**src/rtl/seq_shifter.sv**
```systemverilog
// Multi-cycle iterative shifter (SLL/SRL/SRA) moving at most STEP bits per cycle.
// Handshaked: start accepted in IDLE, busy while working, one-cycle done with result.
module seq_shifter #(
    parameter int WIDTH = 32,
    parameter int STEP  = 1
) (
    input  logic             clk,
    input  logic             rst,
    input  logic             start,
    input  logic [WIDTH-1:0] inp,
    input  logic             dir,
    input  logic             arith,
    input  logic [31:0]      shiftamt,
    output logic [WIDTH-1:0] out,
    output logic             busy,
    output logic             done
);

    localparam int CW = $clog2(WIDTH + 1);

    typedef enum logic [1:0] {
        IDLE  = 2'd0,
        SHIFT = 2'd1,
        DONE  = 2'd2
    } state_t;

    state_t           state_r, state_nxt_s;
    logic [WIDTH-1:0] work_r, work_nxt_s, shifted_s, out_r, out_nxt_s;
    logic [CW-1:0]    rem_r, rem_nxt_s, eff_s, step_s;
    logic             dir_r, dir_nxt_s, fill_r, fill_nxt_s;
    logic             busy_r, busy_nxt_s, done_r, done_nxt_s;

    // Effective amount saturates at WIDTH, per-cycle step and one shifted iteration
    always_comb begin
        eff_s     = {CW{1'b0}};
        step_s    = {CW{1'b0}};
        shifted_s = work_r;
        if (shiftamt >= 32'(WIDTH)) begin
            eff_s = CW'(WIDTH);
        end else begin
            eff_s = shiftamt[CW-1:0];
        end
        if (rem_r < CW'(STEP)) begin
            step_s = rem_r;
        end else begin
            step_s = CW'(STEP);
        end
        // The fill mask covers exactly the bits vacated by a right shift
        if (dir_r) begin
            shifted_s = (work_r >> step_s) |
                        ({WIDTH{fill_r}} & ~({WIDTH{1'b1}} >> step_s));
        end else begin
            shifted_s = work_r << step_s;
        end
    end

    // Next-state and datapath updates for the IDLE/SHIFT/DONE controller
    always_comb begin
        state_nxt_s = state_r;
        work_nxt_s  = work_r;
        rem_nxt_s   = rem_r;
        dir_nxt_s   = dir_r;
        fill_nxt_s  = fill_r;
        out_nxt_s   = out_r;
        case (state_r)
            IDLE: begin
                if (start) begin
                    work_nxt_s  = inp;
                    rem_nxt_s   = eff_s;
                    dir_nxt_s   = dir;
                    fill_nxt_s  = dir & arith & inp[WIDTH-1];
                    state_nxt_s = SHIFT;
                end else begin
                    state_nxt_s = IDLE;
                end
            end
            SHIFT: begin
                if (rem_r != {CW{1'b0}}) begin
                    work_nxt_s = shifted_s;
                    rem_nxt_s  = rem_r - step_s;
                end else begin
                    out_nxt_s   = work_r;
                    state_nxt_s = DONE;
                end
            end
            DONE: begin
                state_nxt_s = IDLE;
            end
            default: begin
                state_nxt_s = IDLE;
            end
        endcase
        busy_nxt_s = (state_nxt_s != IDLE);
        done_nxt_s = (state_nxt_s == DONE);
    end

    // State, datapath and registered handshake outputs
    always_ff @(posedge clk or posedge rst) begin
        if (rst) begin
            state_r <= IDLE;
            work_r  <= {WIDTH{1'b0}};
            rem_r   <= {CW{1'b0}};
            dir_r   <= 1'b0;
            fill_r  <= 1'b0;
            out_r   <= {WIDTH{1'b0}};
            busy_r  <= 1'b0;
            done_r  <= 1'b0;
        end else begin
            state_r <= state_nxt_s;
            work_r  <= work_nxt_s;
            rem_r   <= rem_nxt_s;
            dir_r   <= dir_nxt_s;
            fill_r  <= fill_nxt_s;
            out_r   <= out_nxt_s;
            busy_r  <= busy_nxt_s;
            done_r  <= done_nxt_s;
        end
    end

    assign out  = out_r;
    assign busy = busy_r;
    assign done = done_r;

endmodule

```
**config.mk**
```make
export PLATFORM = asap7
export DESIGN_NAME = seq_shifter
export DESIGN_NICKNAME = d
export VERILOG_FILES = /design/src/rtl/seq_shifter.sv
export SDC_FILE = /design/constraint.sdc
export NUM_CORES = 1
export LEC_CHECK = 0
export ABC_AREA = 1
export BUFFER_PORTS_ARGS = -buffer_cell BUFx2_ASAP7_75t_R
export CAP_MARGIN = 20
export CORE_UTILIZATION = 52
export CORNER = TC
export CTS_CLUSTER_SIZE = 8
export DETAILED_ROUTE_END_ITERATION = 10
export GPL_TIMING_DRIVEN = 0
export PLACE_DENSITY = 0.77
export REMOVE_ABC_BUFFERS = 1
export SLEW_MARGIN = 15
export SYNTH_ARGS = -nofsm -noshare
export SYNTH_HDL_FRONTEND = slang
export SYNTH_SLANG_ARGS = --single-unit
export TNS_END_PERCENT = 20
```
**constraint.sdc**
```tcl
# times in ps, capacitances in fF
create_clock -name clk -period 320 [get_ports clk]
set_input_delay 96 -clock clk [delete_from_list [all_inputs] [get_ports clk]]
set_output_delay 96 -clock clk [all_outputs]
set_load 0.5 [all_outputs]
```
==> run metrics, run 1 <==
Synth cell types=26; final critical-path share of the clock period=96.8%; Starting Density=52.5%; ys async rst share=100%; CP Max Fanout=13; WHS Path Cells=3; r2r setup slk=roughly 10 ps; Synth Flop Type=DFFASRHQNx1; Setup Slack @ Placement=-171 ps; Worst slew margin=61.7%; Die Area=about 180 um^2; overall power=2.09 mW; Max VDD drop=7760 uV; top cells by count, synth=NOR2x1, OAI21x1, INVx1, DFFASRHQNx1, NAND2x1; final setup skew=roughly 3.7 ps; DIE HEIGHT=13.4 um; capturing point of the worst reg2reg path=out[22]; sequential-to-total area share from yosys stat=41.9%; sequential standard cell area=28.4 um^2; largest net degree at the start of global routing=39; reg2reg path depth=10; largest cells by area after synthesis=DFFASRHQNx1, OAI21x1, NOR2x1; routed wl M4=around 110 um; Avg Inst Size Synth=between 0.1 and 0.15 um^2; core box area=129 um^2; CTS Hold Bufs=0; CP Launch Type=register; vias in the first global route=4,868; Area Overhead vs Synth=26.1%; fillcell total=730; Post-DRT Antenna Nets=0; DRC Markers=0; Clk Latency, worst-skew pair=63 ps; Clock Path Buffers=2; Avg WL per Cell=1.63 um; share of layout cells above drive strength 1=a little under a quarter; Worst Slack Setup Final=about 10 ps; Hold Crit Endpoint=work_r[19]; total global-route track usage=under 10%; Cell Pwr Density=24,500 nW/um^2; Hold Fails Final Rpt=0; Min-Delay Path Class=in -> reg; DRT iter0 DRCs=58; Crit Path Class=reg -> reg; Root Buffer=BUFx4; Synth top area share=41.9%; Pre-Repair DR Iteration Count=4; GRT overflow=0; register bit total from synthesis=75; row cnt=42; Final Slew Violations=0; status=completed; Die W=13.4 um; IO Pins=103; Inserted Diodes=0; Mapped Cells=between 500 and 600; Pleak=61.2 nW; Routed M2 length=approximately 470 um; clock slew at reported path FFs=24 ps; CTS tree=built; fin crit period=310 ps; Final Wtd Congestion=~0.53; RSZ-0062 raised after global routing=true; f_max=3230 MHz; M3 WL=657 um; drt total wl=1300 um; first-pass GRT wire length=2160 um; cell area after synthesis=approximately 68 um^2; top-count cell post-synth=NOR2x1; Via-to-Cell Ratio=6.16; WP data required=366 ps; Syn. warnings=1; Clock Sinks=75; area of the multi-input gates=33.6 um^2; number of max-cap violations=0; setup TNS=0 ps; Final Util=66.3%; PortBufs=102; DP HPWL=968 um; H-Tree Depth=3; Critical Path AT=356 ps; Vias=between 4,000 and 5,000; worst-margin pin slew=123 ps; number of CTS-inserted buffers=9; largest area contributor in the netlist=DFFASRHQNx1; Final #Nets=777; # setup viols final=0; Crit. End Element=register; Reg-to-Reg Start=rem_r[4]; hold_sp=inp[19]
-- cell type report --
cell class / count / area share [%]
clock buffers: 14 / 2.20
multi-input cells: 337 / 39.3
flip-flops and latches: 75 / 33.2
repair buffers: 128 / 13.8
tie cells: 75 / 3.83
clock inverters: 2 / 0.170
well taps: 84 / 2.86
inverters: 82 / 4.67
-- cell families (layout without fill, tap and decap cells) --
family,Yosys count,in the layout,synth area share [%]
compound gates,151,151,24.4
buf+inv,108,226,8.78
flops,75,75,41.9
other cells,1,75,0.0644
simple gates,186,186,24.9
-- how the worst max path moves through the flow --
stage | to | from | cells past startpoint | slack (ps)
final | out[22] | rem_r[4] | 10 | 10
after global routing | out[22] | rem_r[3] | 10 | -1
after CTS | work_r[27] | rem_r[3] | 10 | 0.4
after detailed placement | work_r[15] | dir_r | 5 | -171
after global placement | rem_r[1] | state_r[0] | 7 | -514
after floorplan | rem_r[1] | state_r[0] | 7 | -380
-- per-layer routing --
layer / GRT usage [%] / up-vias / part of all wire (%)
M1: - / 1925 / -
M2: 19.9 / 2660 / 36
M3: 19.0 / 249 / 50
M4: 2.91 / 72 / 8.4
M5: 2.83 / 0 / 4.5
M6: 0 / 0 / 0
M7: 0 / - / 0
-- what timing repair did --
item                       CTS  global route
pin swaps                    5             2
setup endpoints to repair   67            41
gates resized for setup      9             8
setup buffers               11             1
-- report_power, final --
| part | total, mW | leakage [nW] | switching [mW] | internal, mW |
|---|---|---|---|---|
| Sequential | 0.575 | 12.6 | 0.108 | 0.468 |
| Clock | 0.210 | 2.63 | 0.0975 | 0.113 |
| Combinational | 1.31 | 45.9 | 0.757 | 0.552 |
| Total | 2.09 | 61.2 | 0.963 | 1.13 |
-- through the flow --
step	instance area, um^2	instances	hold slack (ps)
global route	85.6	797	50.1
finish	85.6	797	53.0
floorplan	68.8	569	62.3
detailed placement	81.6	769	65.9
CTS	85.1	796	51.9
global placement	78.7	755	65.2
-- flip-flops by register name (all words and copies together), names as in the netlist --
register,flops
work_r,32
out,32
busy,1
rem_r,6
fill_r,1
state_r,1
dir_r,1
done,1
-- layout by cell type, fill, tap and decap left out, types with 4 or more instances in the layout --
cell,count
INVx1,77
BUFx4,9
AND2x2,10
INVx3,5
AO21x1,40
DFFASRHQNx1,75
BUFx2,102
AOI22x1,4
NOR2x1,105
NAND2x1,54
AOI21x1,13
NAND2x2,5
OAI21x1,90
TIEHIx1,75
BUFx6f,12
BUFx3,8
-- worst max-delay path: stages, from the launching register on --
cell,delay (ps)
DFFASRHQNx1,76
NAND2x1,29
NOR2x2,18
NAND2x2,17
BUFx3,23
NOR2x2,21
BUFx6f,32
BUFx12f,22
BUFx12f,21
NOR2x1,11
AO21x1,16
No activity file was read; power rests on OpenSTA's default activity.
==> inputs of run 2 (changes only) <==
- CELL_PAD_IN_SITES_DETAIL_PLACEMENT: default -> 1
- CELL_PAD_IN_SITES_GLOBAL_PLACEMENT: default -> 2
- CORE_UTILIZATION: 52 -> 36
- CTS_CLUSTER_SIZE: 8 -> default
- PLACE_DENSITY: 0.77 -> default
- PLACE_DENSITY_LB_ADDON: default -> 0.1
==> run 2 against run 1 <==
Final cell count grew 3.9%. Utilization shrank 19 points. Final area grew 2.7%. Highest routed layer unchanged. Critical path type unchanged. Clock power shrank 11%. Critical endpoint is now work_r[28].
==> run metrics, run 2 (synthesized netlist as in run 1, its figures left out) <==
status=completed (unchanged); Vias=5,027 (was 4,906); worst-margin pin slew=91.8 ps (was 123 ps); Clock Sinks=75 (unchanged); vias in the first global route=5,189 (was 4,868); global routing's busiest layer=M2 (unchanged); Pleak=65.6 nW (was 61.2 nW); clock slew at reported path FFs=22 ps (was 24 ps); Worst Slack Setup Final=11.0 ps (was 10.2 ps); Setup Slack @ Placement=-193 ps (was -171 ps); Crit Path Class=reg -> reg (unchanged); share of layout cells above drive strength 1=25.3% (was 23.7%); Starting Density=36.8% (was 52.5%); Final #Nets=794 (was 777); M2 usage=16.4% (was 19.9%); Clock Path Buffers=2 (unchanged); core box area=184 um^2 (was 129 um^2); first-pass GRT wire length=2470 um (was 2160 um); WP data required=367 ps (was 366 ps); Cell Pwr Density=24,700 nW/um^2 (was 24,500 nW/um^2); capturing point of the worst reg2reg path=work_r[28] (was out[22]); CP Max Fanout=16 (was 13); final hold slack=42.7 ps (was 53.0 ps); RSZ-0062 raised after global routing=true (unchanged); number of CTS-inserted buffers=9 (unchanged); GRT overflow=0 (unchanged); Post-DRT Antenna Nets=0 (unchanged); Avg WL per Cell=1.90 um (was 1.63 um); Inserted Diodes=0 (unchanged); Max VDD drop=7230 uV (was 7760 uV); PortBufs=102 (unchanged); Final Wtd Congestion=0.545 (was 0.526); Pre-Repair DR Iteration Count=2 (was 4); f_max=3240 MHz (was 3230 MHz); IO Pins=103 (unchanged); Critical Path AT=356 ps (about the same); # setup viols final=0 (unchanged); H-Tree Depth=3 (unchanged); Cell Area, Placed=82.3 um^2 (was 81.6 um^2); CTS Hold Bufs=0 (unchanged); commonest non-fill, non-tap cell in the layout=NOR2x1 (unchanged); Min-Delay Path Class=in -> async (was in -> reg); DP HPWL=1130 um (was 968 um); Die Area=247 um^2 (was 180 um^2); DRC Markers=0 (unchanged); drt total wl=1570 um (was 1300 um); Crit. End Element=register (unchanged); Die W=15.7 um (was 13.4 um); final setup skew=4.08 ps (was 3.73 ps); total global-route track usage=7.81% (was 9.14%); fin crit period=309 ps (was 310 ps); largest net degree at the start of global routing=36 (was 39); M4 GRT Util=1.98% (was 2.91%); CP Launch Type=register (unchanged); most frequent cells in the layout=NOR2x1, BUFx2, OAI21x1 (unchanged); r2r setup slk=11 ps (was 10 ps); grt M3 use=16.4% (was 19.0%); reg2reg path depth=11 (was 10); Hold Fails Final Rpt=0 (unchanged); Area Overhead vs Synth=29.5% (was 26.1%); DRT iter0 DRCs=90 (was 58); DIE HEIGHT=15.7 um (was 13.4 um); Clk Latency, worst-skew pair=64 ps (was 63 ps); Reg-to-Reg Start=done (was rem_r[4]); CTS tree=built (unchanged); Worst slew margin=71.3% (was 61.7%); fin area=87.9 um^2 (was 85.6 um^2); setup TNS=0 ps (unchanged); row cnt=50 (was 42); final critical-path share of the clock period=96.6% (was 96.8%); number of max-cap violations=0 (unchanged); Final Slew Violations=0 (unchanged); Via-to-Cell Ratio=6.07 (was 6.16); Root Buffer=BUFx4 (unchanged)
## run 2: changes by cell type in the layout (fill, tap and decap cells not counted), sizes merged
cell / delta
BUF: +12
CKINVDC: -1
INV: +4
## run 2: layout make-up
| cell class | instances | area [um^2] |
|---|---|---|
| clock buffer | 13 | 1.55 |
| clock inverter | 1 | 0.0875 |
| fill | 1292 | 96.5 |
| inverter | 82 | 3.98 |
| multi-input combinational | 337 | 33.6 |
| sequential | 75 | 28.4 |
| tap | 100 | 2.92 |
| tie | 75 | 3.28 |
| timing repair buffer | 141 | 13.4 |
| timing repair inverter | 4 | 0.627 |
## run 2: how the worst max path moves through the flow
| stage | from | end | slack, ps | cells past startpoint |
|---|---|---|---|---|
| 6_report | done | work_r[28] | 11 | 11 |
| 5_1_grt | done | work_r[9] | -2 | 11 |
| 4_1_cts | done | work_r[10] | 0.1 | 11 |
| 3_5_place_dp | dir_r | work_r[2] | -193 | 5 |
| 3_3_place_gp | state_r[0] | rem_r[1] | -543 | 7 |
| 2_1_floorplan | state_r[0] | rem_r[1] | -380 | 7 |
## run 2: per-layer routing
metal,wire [um],vias up
M1,-,1957
M2,608,2803
M3,781,192
M4,90,75
M5,90,0
M6,0,0
M7,0,-
## run 2: critical path, cell delays in order (launching register included)
cell,delay [ps]
DFFASRHQNx1,71
INVx3,16
NOR2x2,17
BUFx16f,25
BUFx16f,25
INVx11,13
OAI21x1,15
BUFx6f,22
BUFx16f,27
INVx6,20
OAI21x1,16
OAI21x1,14
## run 2: stage by stage
step | total power, mW | std cells | util, %
after floorplan | 1.63 | 569 | -
after global placement | 1.83 | 771 | 42.9
after detailed placement | 1.88 | 786 | 44.6
after CTS | 2.12 | 810 | 46.7
after global routing | 2.28 | 828 | 47.7
final | 2.17 | 828 | 47.7
## run 2: what timing repair did
item                       4_1_cts  5_1_grt
setup buffers                    9       15
pin swaps                        3        5
setup endpoints to repair       72       46
gates resized for setup         29        7
gates cloned                     1        3
## run 2: power by group
part	internal, mW	switching (mW)
Sequential	0.468	0.107
Clock	0.0890	0.0970
Combinational	0.605	0.807
Total	1.16	1.01
